<file path="src/rtl/orgate_operand_loader.sv">
// Operand loader for the 3-bit OR gate datapath.
// Debounced button steps A/B capture from one switch bank.
module orgate_operand_loader #(
  parameter int WIDTH           = 3,
  parameter int DEBOUNCE_CYCLES = 1000000
) (
  input  logic             clk,
  input  logic             rst,
  input  logic             btn,
  input  logic [WIDTH-1:0] sw,
  output logic [WIDTH-1:0] a,
  output logic [WIDTH-1:0] b,
  output logic             valid,
  output logic [1:0]       state
);

  localparam int CW = $clog2(DEBOUNCE_CYCLES);
  localparam logic [CW-1:0] CNT_MAX =
    CW'(DEBOUNCE_CYCLES - 1);

  typedef enum logic [1:0] {
    LOAD_A = 2'b00,
    LOAD_B = 2'b01,
    SHOW   = 2'b10,
    BAD    = 2'b11
  } state_t;

  logic             btn_m_q, btn_s_q;
  logic [WIDTH-1:0] sw_m_q, sw_s_q;
  logic             stable_q, stable_d;
  logic             stable_dly_q;
  logic [CW-1:0]    cnt_q, cnt_d;
  logic [WIDTH-1:0] a_q, a_d;
  logic [WIDTH-1:0] b_q, b_d;
  logic             valid_q, valid_d;
  state_t           state_q, state_d;
  logic             press;

  // Accept a new button level only after it holds for the full window
  always_comb begin
    stable_d = stable_q;
    cnt_d    = cnt_q;
    if (btn_s_q == stable_q) begin
      cnt_d = '0;
    end else if (cnt_q == CNT_MAX) begin
      stable_d = btn_s_q;
      cnt_d    = '0;
    end else begin
      cnt_d = cnt_q + CW'(1);
    end
  end

  assign press = stable_q & ~stable_dly_q;

  // Capture sequence: A, then B, then a show phase that clears valid
  always_comb begin
    a_d     = a_q;
    b_d     = b_q;
    valid_d = valid_q;
    state_d = state_q;
    unique case (state_q)
      LOAD_A: begin
        if (press) begin
          a_d     = sw_s_q;
          state_d = LOAD_B;
        end
      end
      LOAD_B: begin
        if (press) begin
          b_d     = sw_s_q;
          valid_d = 1'b1;
          state_d = SHOW;
        end
      end
      SHOW: begin
        if (press) begin
          valid_d = 1'b0;
          state_d = LOAD_A;
        end
      end
      default: begin
        valid_d = 1'b0;
        state_d = LOAD_A;
      end
    endcase
  end

  // All state, including synchronizers, clears on reset
  always_ff @(posedge clk) begin
    if (rst) begin
      btn_m_q      <= 1'b0;
      btn_s_q      <= 1'b0;
      sw_m_q       <= '0;
      sw_s_q       <= '0;
      stable_q     <= 1'b0;
      stable_dly_q <= 1'b0;
      cnt_q        <= '0;
      a_q          <= '0;
      b_q          <= '0;
      valid_q      <= 1'b0;
      state_q      <= LOAD_A;
    end else begin
      btn_m_q      <= btn;
      btn_s_q      <= btn_m_q;
      sw_m_q       <= sw;
      sw_s_q       <= sw_m_q;
      stable_q     <= stable_d;
      stable_dly_q <= stable_q;
      cnt_q        <= cnt_d;
      a_q          <= a_d;
      b_q          <= b_d;
      valid_q      <= valid_d;
      state_q      <= state_d;
    end
  end

  assign a     = a_q;
  assign b     = b_q;
  assign valid = valid_q;
  assign state = state_q;

endmodule

</file>
<file path="config.mk">
export PLATFORM = asap7
export DESIGN_NAME = orgate_operand_loader
export DESIGN_NICKNAME = d
export VERILOG_FILES = /design/src/rtl/orgate_operand_loader.sv
export SDC_FILE = /design/constraint.sdc
export NUM_CORES = 1
export LEC_CHECK = 0
export BUFFER_PORTS_ARGS = -buffer_cell BUFx2_ASAP7_75t_R
export CAP_MARGIN = 20
export CORE_UTILIZATION = 58
export CORNER = WC
export DETAILED_ROUTE_END_ITERATION = 7
export GPL_ROUTABILITY_DRIVEN = 0
export PLACE_DENSITY = 0.91
export SYNTH_ARGS = -nofsm -noshare
export SYNTH_HDL_FRONTEND = slang
export SYNTH_SLANG_ARGS = --single-unit
</file>
<file path="constraint.sdc">
# times in ps, capacitances in fF
create_clock -name clk -period 519 [get_ports clk]
set_input_delay 155.7 -clock clk [delete_from_list [all_inputs] [get_ports clk]]
set_output_delay 155.7 -clock clk [all_outputs]
set_load 5 [all_outputs]
</file>
==> summary.txt, run 1 <==
Run status
  – Status: finished clean

STA
  – Setup TNS: 0 ps
  – Slew @ Worst Pin: around 110 ps
  – Achievable frequency: around 2100 MHz
  – Clock period minus worst slack: about 480 ps
  – Period Utilization, post-route: 0.920
  – Headroom to the max-slew limit: 0.653
  – Layout Skew: 8.52 ps
  – WHS: roughly 73 ps
  – Pins Over Slew Limit: 0
  – Fin. Hold Viols: 0
  – RSZ-0062 raised after global routing: false
  – Final setup vio count: 0

Detailed routing
  – Initial drt markers: 22
  – Drt total wl: about 320 um
  – Via density: ~6
  – Drt wl/cell: about 1.4 um
  – DRC: 0
  – Vias: ~1,400
  – Post-route ant nets: 0
  – Pre-Repair DR Iteration Count: 2

GRT
  – Largest net degree at the start of global routing: 21
  – M2 GRT Util: 0.140
  – Layer with the highest usage: M2
  – First-pass GRT wire length: approximately 570 um
  – GR Layer Usage M3: 0.130
  – M4 Usage GRT: 0.0323
  – Vias in the first global route: 1,345
  – All-layer global routing usage: 0.0663
  – Remaining global-route overflow: 0

Worst hold path
  – Hold path depth: 1
  – Hold Crit Endpoint: btn_s_q
  – Hold_sp: btn_m_q
  – Hold Crit Class: reg2reg

Critical path
  – CP startpoint kind: flip-flop
  – Worst EP required: between 500 and 600 ps
  – Reg2Reg Depth: 5
  – Crit path max fanout: 6
  – RR Startpoint: cnt_q[1]
  – Crit path arrival time: ~540 ps
  – Reg-to-reg slack, setup: about 42 ps
  – CP Capture Type: flip-flop
  – WS Path Type: reg2reg
  – R2R Path End: cnt_q[17]

Power and ir drop
  – LEAKAGE: around 330 nW
  – Sw power: around 0.028 mW
  – PwrDens: about 5400 nW/um2
  – Pint: 0.111 mW
  – Sw frac: 0.198
  – Maximum VDD drop: about 2.0 mV
  – Clock power share: 0.463
  – Logic pwr share: 0.028
  – Reg power frac: 0.510

Clock tree
  – Buffer depth of the longest clock path: 2
  – Inserted Clock Buffers: 5
  – Clock-pin slew on the worst setup and hold paths: 62 ps
  – Sink Count: 39
  – Post-CTS resize count: 0
  – CTS tree: done
  – Clock Latency Late Sink: roughly 83 ps
  – H-tree level count: 2
  – Clock root cell: BUFx2
  – # hold bufs at CTS: 0
  – Post-CTS setup buffer count: 0

Layout
  – Layout cell share with drive strength beyond 1: 0.284
  – Commonest cells after routing, fill and taps aside: 39 x DFFHQNx1, 22 x BUFx2, 20 x INVx1, 20 x NAND2x1, 15 x AND3x1
  – Synthesis-to-finish area growth: 12.7%
  – Leading cell type in the layout, fill and taps excluded: DFFHQNx1
  – Antenna cells: 0
  – Nets: approximately 190

Synth
  – Leading area contributor after synthesis: DFFHQNx1
  – Register area share after synthesis: 0.496
  – Mapped Cells: approximately 170
  – Mean Syn Cell Area: approximately 0.13 um2
  – Net Count, Synth: approximately 180
  – FF+latch count, synth: 39
  – Cell variety after synth: 20
  – YS warnings: 1
  – Area contributors post-synth: DFFHQNx1 50%, NAND2x1 7.6%, AND3x1 5.7%
  – Area of the mapped netlist: 22.9 um2
  – Area fraction of the dominant cell type after synthesis: 0.496

Die
  – Die area: 68.7 um2
  – Die X: a little over 8 um
  – Row count: 22
  – IO Pins: 15
  – Core area: 36.9 um2
  – Initial Util: 0.622
  – Die Y: roughly 8.3 um

Job
  – Number of max-cap violations: 0

Placed design
  – PortBufs: 14
  – Post-DP HPWL: ~240 um
worst max-delay path: stages (launching register included):
cell and delay, ps:
DFFHQNx1 111, OR5x1 94, OR4x1 84, OR4x1 80, XOR2x2 59, AND2x4 26
kinds of logic after synthesis:
| group | after synthesis | share of synthesized area |
|---|---|---|
| AND/OR/NAND/NOR | 79 | 0.315 |
| flip-flops | 39 | 0.496 |
| XOR/XNOR | 5 | 0.0350 |
| buffers and inverters | 33 | 0.0801 |
| AO/OA/AOI/OAI | 15 | 0.0737 |
metrics by stage:
| stage | setup slack [ps] | instances | power, mW | cell area, um2 | util |
|---|---|---|---|---|---|
| after floorplan | 53.8 | 171 | 0.0768 | 22.9 | - |
| after global placement | 63.4 | 219 | 0.0776 | 24.5 | 0.664 |
| after detailed placement | 56.4 | 219 | 0.0777 | 24.5 | 0.664 |
| after CTS | 42.6 | 227 | 0.140 | 25.9 | 0.701 |
| after global routing | 24.4 | 227 | 0.142 | 25.9 | 0.701 |
| final | 41.7 | 227 | 0.139 | 25.9 | 0.701 |
layout make-up:
type | count | area (um2)
flip-flops and latches | 39 | 11.4
fillers | 174 | 11.0
multi-input cells | 99 | 9.72
well taps | 44 | 1.28
clock buffers | 7 | 1.24
repair buffers | 17 | 1.24
inverters | 20 | 0.875
clock inverters | 1 | 0.117
synthesized netlist by cell type:
cell type,n
BUFx2,12
XOR2x2,5
OR3x1,10
DFFHQNx1,39
AND2x2,9
AND2x4,1
OAI21x1,4
NAND2x1,20
NOR2x1,5
AO21x1,2
AOI21x1,2
INVx1,20
OR4x1,10
AND3x2,1
AND4x1,1
OA211x2,7
AND3x1,15
OR2x2,4
BUFx3,1
OR5x1,3
routing by layer:
layer  wire [um]  vias up
M1             -      580
M5             9        0
M3           161       44
M4            20       14
M2           127      723
M6             0        0
M7             0        -
how the worst max path moves through the flow:
stage,to,from,slack (ps)
final,cnt_q[17],cnt_q[1],42
after global routing,cnt_q[16],cnt_q[1],24
after CTS,cnt_q[17],cnt_q[1],43
after detailed placement,cnt_q[17],cnt_q[1],56
after global placement,cnt_q[17],cnt_q[1],63
after floorplan,cnt_q[17],cnt_q[0],54
sequential cells by signal, indices dropped and copies added, names as in the netlist:
name          cells
btn_s_q           1
state             2
cnt_q            20
stable_dly_q      1
btn_m_q           1
stable_q          1
b                 3
sw_m_q            3
valid             1
sw_s_q            3
a                 3
power by group through the flow:
stage               Combinational [mW]  Clock [mW]  Sequential (mW)
finish                         0.00383      0.0644           0.0709
global route                   0.00403      0.0673           0.0710
CTS                            0.00384      0.0650           0.0709
detailed placement             0.00384           0           0.0739
global placement               0.00374           0           0.0738
floorplan                      0.00296           0           0.0738
Note: power is estimated with default switching activity, not from simulation.
==> run 2, diff against run 1 <==
==> config.mk (replaced) <==
export PLATFORM = asap7
export DESIGN_NAME = orgate_operand_loader
export DESIGN_NICKNAME = d
export VERILOG_FILES = /design/src/rtl/orgate_operand_loader.sv
export SDC_FILE = /design/constraint.sdc
export NUM_CORES = 1
export LEC_CHECK = 0
export CAP_MARGIN = 20
export CORE_UTILIZATION = 60
export CORNER = WC
export CTS_CLUSTER_DIAMETER = 5
export DETAILED_ROUTE_END_ITERATION = 7
export DONT_BUFFER_PORTS = 1
export GPL_ROUTABILITY_DRIVEN = 0
export PLACE_DENSITY = 0.89
export SKIP_CTS_REPAIR_TIMING = 1
export SYNTH_ARGS = -nofsm -noshare
export SYNTH_HDL_FRONTEND = slang
export SYNTH_SLANG_ARGS = --single-unit
==> run 2 against run 1 <==
Largest cell class unchanged. Sequential power about the same. Die area decreased by 2.5%. Critical endpoint unchanged. Cell area decreased by 6.7%. Hold slack got worse by 24 ps. Cell count decreased by 6.2%. Sequential cell count unchanged.
==> summary.txt, run 2 (synthesis results as in run 1) <==
Detailed routing
  – Post-route ant nets: 0 (unchanged)
  – Pre-Repair DR Iteration Count: 3 (was 2)
  – Vias: 1,299 (was 1,361)
  – Drt wl/cell: 1.41 um (about the same)
  – DRC: 0 (unchanged)
  – Initial drt markers: 41 (was 22)
  – Drt total wl: 300 um (was 319 um)
  – Via density: 6.10 (was 6.00)

Layout
  – Layout cell share with drive strength beyond 1: 0.225 (was 0.284)
  – Nets: 174 (was 188)
  – Largest register by flop count: cnt_q (unchanged)
  – Max reg flops: 20 (unchanged)
  – Synthesis-to-finish area growth: 5.21% (was 12.7%)
  – Antenna cells: 0 (unchanged)
  – Commonest cells after routing, fill and taps aside: 39 x DFFHQNx1, 20 x INVx1, 20 x NAND2x1, 15 x AND3x1 (was 39 x DFFHQNx1, 22 x BUFx2, 20 x INVx1, 20 x NAND2x1, 15 x AND3x1)
  – Util after Layout: 0.660 (was 0.701)
  – Leading cell type in the layout, fill and taps excluded: DFFHQNx1 (unchanged)

Critical path
  – Worst EP required: 579 ps (was 581 ps)
  – Crit path arrival time: 551 ps (was 539 ps)
  – CP Capture Type: flip-flop (unchanged)
  – CP max stage delay: 101 ps (was 111 ps)
  – WS Path Type: reg2reg (unchanged)
  – Crit-path most repeated cell: OR4x1 (unchanged)
  – CP startpoint kind: flip-flop (unchanged)
  – CP Cell Sequence: OR5x1 > OR4x1 > OR4x1 > XOR2x2 > AND2x4 (unchanged)
  – Crit path max fanout: 9 (was 6)
  – Critical path's slowest cell: DFFHQNx1 (unchanged)

STA
  – Final setup vio count: 0 (unchanged)
  – Fin. Hold Viols: 0 (unchanged)
  – Pins Over Slew Limit: 0 (unchanged)
  – Setup TNS: 0 ps (unchanged)
  – Slew @ Worst Pin: 123 ps (was 111 ps)
  – RSZ-0062 raised after global routing: false (unchanged)
  – Clock period minus worst slack: 491 ps (was 477 ps)
  – Period Utilization, post-route: 0.946 (was 0.920)
  – Headroom to the max-slew limit: 0.616 (was 0.653)
  – Achievable frequency: 2040 MHz (was 2100 MHz)
  – Layout Skew: 9.68 ps (was 8.52 ps)

Die
  – IO Pins: 15 (unchanged)
  – Initial Util: 0.627 (was 0.622)
  – Die Y: 8.18 um (was 8.29 um)
  – Die X: 8.18 um (was 8.29 um)
  – Die area: 66.9 um2 (was 68.7 um2)
  – Core area: 36.6 um2 (was 36.9 um2)
  – Row count: 22 (unchanged)

Power and ir drop
  – Pint: 0.0823 mW (was 0.111 mW)
  – Reg power frac: 0.648 (was 0.510)
  – Sw power: 0.0268 mW (was 0.0276 mW)
  – Total Power: 0.109 mW (was 0.139 mW)
  – Logic pwr share: 0.026 (was 0.028)
  – PwrDens: 4530 nW/um2 (was 5380 nW/um2)
  – Clock power share: 0.326 (was 0.463)
  – LEAKAGE: 291 nW (was 332 nW)
  – Maximum VDD drop: 1.42 mV (was 1.97 mV)
  – Sw frac: 0.245 (was 0.198)

Clock tree
  – Clock Latency Late Sink: 82 ps (was 83 ps)
  – Clock-pin slew on the worst setup and hold paths: 63 ps (was 62 ps)
  – H-tree level count: 2 (unchanged)
  – Clock root cell: BUFx2 (unchanged)
  – Buffer depth of the longest clock path: 2 (unchanged)
  – Inserted Clock Buffers: 5 (unchanged)
  – Sink Count: 39 (unchanged)
  – CTS tree: done (unchanged)

Placed design
  – PortBufs: 0 (was 14)
  – Post-DP HPWL: 226 um (was 243 um)

GRT
  – Vias in the first global route: 1,268 (was 1,345)
  – All-layer global routing usage: 0.0602 (was 0.0663)
  – Remaining global-route overflow: 0 (unchanged)
  – Largest net degree at the start of global routing: 21 (unchanged)
  – First-pass GRT wire length: 515 um (was 573 um)

Worst hold path
  – Hold Crit Class: in2reg (was reg2reg)

Job
  – Number of max-cap violations: 0 (unchanged)

Run status
  – Status: finished clean (unchanged)
==> run 2: path summary, 6_finish.rpt <==
kind,cells past startpoint,slack (ps),startpoint,end
max,5,28,cnt_q[3],cnt_q[17]
min,1,49,rst,state[1]
max reg2reg,5,28,cnt_q[3],cnt_q[17]
min reg2reg,1,65,btn_m_q,btn_s_q
==> run 2: layout make-up <==
class | instances | area [um2]
clock inverter | 3 | 0.292
inverter | 20 | 0.875
sequential | 39 | 11.4
multi-input combinational | 99 | 9.72
tap | 44 | 1.28
fill | 178 | 12.4
clock buffer | 5 | 0.365
timing repair buffer | 3 | 0.219
==> run 2: per-stage QoR <==
step / hold slack (ps) / cells / instance area, um2 / setup WS, ps
2_1_floorplan: 71.6 / 171 / 22.9 / 53.8
3_3_place_gp: 70.4 / 205 / 23.5 / 49.2
3_5_place_dp: 71.3 / 205 / 23.5 / 42.1
4_1_cts: 47.5 / 213 / 24.1 / 28.9
5_1_grt: 41.3 / 213 / 24.1 / 13.6
6_report: 48.8 / 213 / 24.1 / 27.9
==> run 2: power by group through the flow <==
stage	logic (mW)	clock network (mW)	registers, mW
2_1_floorplan	0.00296	0	0.0738
3_3_place_gp	0.00277	0	0.0738
3_5_place_dp	0.00283	0	0.0739
4_1_cts	0.00283	0.0362	0.0709
5_1_grt	0.00297	0.0382	0.0710
6_report	0.00284	0.0357	0.0709
==> run 2: critical path: cells and delay by family (launching register included) <==
kind          cells  cell delay, ps
simple gates      4             308
flops             1             101
xor+xnor          1              59
==> run 2: per-layer routing <==
metal,routed length (um),track usage,share of wire,vias to the layer above
M7,0,0,0,-
M6,0,0,0,0
M5,9,0.0253,0.030,2
M4,24,0.0272,0.080,14
M3,148,0.118,0.49,54
M2,118,0.125,0.39,677
M1,-,-,-,552
==> run 3, diff against run 2 <==
--- a/config.mk
+++ b/config.mk
@@ -8,10 +8,12 @@
 export CAP_MARGIN = 20
 export CORE_UTILIZATION = 60
 export CORNER = WC
+export CTS_BUF_LIST = BUFx8_ASAP7_75t_R
 export CTS_CLUSTER_DIAMETER = 5
 export DETAILED_ROUTE_END_ITERATION = 7
 export DONT_BUFFER_PORTS = 1
 export GPL_ROUTABILITY_DRIVEN = 0
+export GPL_TIMING_DRIVEN = 0
 export PLACE_DENSITY = 0.89
 export SKIP_CTS_REPAIR_TIMING = 1
 export SYNTH_ARGS = -nofsm -noshare
==> run 3 against run 2 <==
Die area did not move. Count of clock-buffer cells in the layout did not move. Sequential share of layout area fell by 2.3 points. Cell area rose by 5.2%. Sequential cell count did not move. Fmax rose by 2.5%. First-iteration DRC count rose by 22%. Global-route usage rose by 0.82 points. Non-clock buffer count rose by 10. Critical endpoint unchanged. Largest cell class unchanged.
==> summary.txt, run 3 (synthesis results as in run 1) <==
Run status
  – Status: finished clean (unchanged)

STA
  – RSZ-0062 raised after global routing: false (unchanged)
  – Headroom to the max-slew limit: 0.607 (was 0.616)
  – Slew @ Worst Pin: 126 ps (was 123 ps)
  – Layout Skew: 4.27 ps (was 9.68 ps)
  – Achievable frequency: 2090 MHz (was 2040 MHz)
  – Setup TNS: 0 ps (unchanged)
  – WHS: 72.8 ps (was 48.8 ps)
  – Final setup vio count: 0 (unchanged)
  – Clock period minus worst slack: 479 ps (was 491 ps)
  – Period Utilization, post-route: 0.923 (was 0.946)
  – Pins Over Slew Limit: 0 (unchanged)
  – Fin. Hold Viols: 0 (unchanged)

Critical path
  – Crit path max fanout: 9 (unchanged)
  – Crit-path most repeated cell: OR4x1 (unchanged)
  – Delay-heaviest family, CP: simple AND/OR/NAND/NOR gates (unchanged)
  – CP Capture Type: flip-flop (unchanged)
  – Crit path buf inv count: 1 (was 0)
  – CP max stage delay: 99 ps (was 101 ps)
  – CP Cell Sequence: OR5x1 > OR4x1 > BUFx3 > OR4x1 > XOR2x2 > AND2x4 (was OR5x1 > OR4x1 > OR4x1 > XOR2x2 > AND2x4)
  – Critical path's slowest cell: DFFHQNx1 (unchanged)
  – Worst EP required: 570 ps (was 579 ps)
  – WS Path Type: reg2reg (unchanged)
  – CP startpoint kind: flip-flop (unchanged)
  – Crit path arrival time: 530 ps (was 551 ps)

GRT
  – Layer with the highest usage: M2 (unchanged)
  – Largest net degree at the start of global routing: 15 (was 21)
  – All-layer global routing usage: 0.0684 (was 0.0602)
  – Vias in the first global route: 1,332 (was 1,268)
  – GR Layer Usage M3: 0.128 (was 0.118)
  – M4 Usage GRT: 0.0254 (was 0.0272)
  – Remaining global-route overflow: 0 (unchanged)
  – First-pass GRT wire length: 576 um (was 515 um)
  – M2 GRT Util: 0.148 (was 0.125)

Clock tree
  – Sink Count: 39 (unchanged)
  – Clock-pin slew on the worst setup and hold paths: 26 ps (was 63 ps)
  – Clock root cell: BUFx8 (was BUFx2)
  – CTS tree: done (unchanged)
  – Inserted Clock Buffers: 5 (unchanged)
  – Buffer depth of the longest clock path: 2 (unchanged)
  – Clock Latency Late Sink: 69 ps (was 82 ps)
  – H-tree level count: 2 (unchanged)

Placed design
  – PortBufs: 0 (unchanged)
  – Placed cells: 215 (was 205)
  – Post-DP HPWL: 243 um (was 226 um)

Layout
  – Leading cell type in the layout, fill and taps excluded: DFFHQNx1 (unchanged)
  – Antenna cells: 0 (unchanged)
  – Util after Layout: 0.694 (was 0.660)
  – Commonest cells after routing, fill and taps aside: 39 x DFFHQNx1, 20 x INVx1, 20 x NAND2x1, 15 x AND3x1, 12 x BUFx2 (was 39 x DFFHQNx1, 20 x INVx1, 20 x NAND2x1, 15 x AND3x1)
  – Largest register by flop count: cnt_q (unchanged)
  – Max reg flops: 20 (unchanged)
  – Nets: 184 (was 174)
  – Final cell count without fillers: 223 (was 213)
  – Synthesis-to-finish area growth: 10.7% (was 5.21%)
  – Layout cell share with drive strength beyond 1: 0.268 (was 0.225)

Worst hold path
  – Hold Crit Class: reg2reg (was in2reg)

Power and ir drop
  – LEAKAGE: 323 nW (was 291 nW)
  – PwrDens: 5090 nW/um2 (was 4530 nW/um2)
  – Maximum VDD drop: 1.88 mV (was 1.42 mV)

Die
  – Row count: 22 (unchanged)
  – Core area: 36.6 um2 (unchanged)
  – Initial Util: 0.627 (unchanged)
  – Die X: 8.18 um (unchanged)
  – IO Pins: 15 (unchanged)
  – Die Y: 8.18 um (unchanged)
  – Die area: 66.9 um2 (unchanged)

Detailed routing
  – Drt total wl: 326 um (was 300 um)
  – Via density: 6.14 (was 6.10)
  – DRC: 0 (unchanged)
  – Vias: 1,369 (was 1,299)
  – Pre-Repair DR Iteration Count: 3 (unchanged)
  – Drt wl/cell: 1.46 um (was 1.41 um)
  – Initial drt markers: 50 (was 41)
  – Post-route ant nets: 0 (unchanged)

Job
  – Number of max-cap violations: 0 (unchanged)
[run 3: changes by cell type in the layout (fill, tap and decap cells not counted)]
cell / before / now
BUFx8: 0 / 5
BUFx3: 0 / 1
BUFx2: 8 / 12
[run 3: layout make-up]
cell class,instances,area (um2)
clock buffer,5,0.875
multi-input combinational,99,9.72
inverter,20,0.875
clock inverter,3,0.292
sequential,39,11.4
tap,44,1.28
fill,174,11.2
buffer,13,0.962
[run 3: routing by layer]
layer	vias to the layer above	wire, um
M1	572	-
M2	711	125
M3	70	158
M4	16	28
M5	0	13
M6	0	0
M7	-	0
[run 3: path summary, 6_finish.rpt]
check,from,cells past startpoint,slack (ps),end
setup / recovery,cnt_q[1],6,40,cnt_q[17]
hold reg to reg,sw_m_q[1],1,73,sw_s_q[1]
hold / removal,sw_m_q[1],1,73,sw_s_q[1]
setup reg to reg,cnt_q[1],6,40,cnt_q[17]
[run 3: stage by stage]
stage	power, mW	setup slack [ps]	instance area (um2)
after floorplan	0.0768	53.8	22.9
after global placement	0.0771	42.2	24.2
after detailed placement	0.0772	40.1	24.2
after CTS	0.130	41.6	25.4
after global routing	0.132	31.9	25.4
final	0.129	39.9	25.4
[run 3: power by group]
part | internal (mW) | switching [mW]
clock | 0.0285 | 0.0260
sequential | 0.0709 | 0.000462
combinational | 0.00126 | 0.00179
total | 0.101 | 0.0282
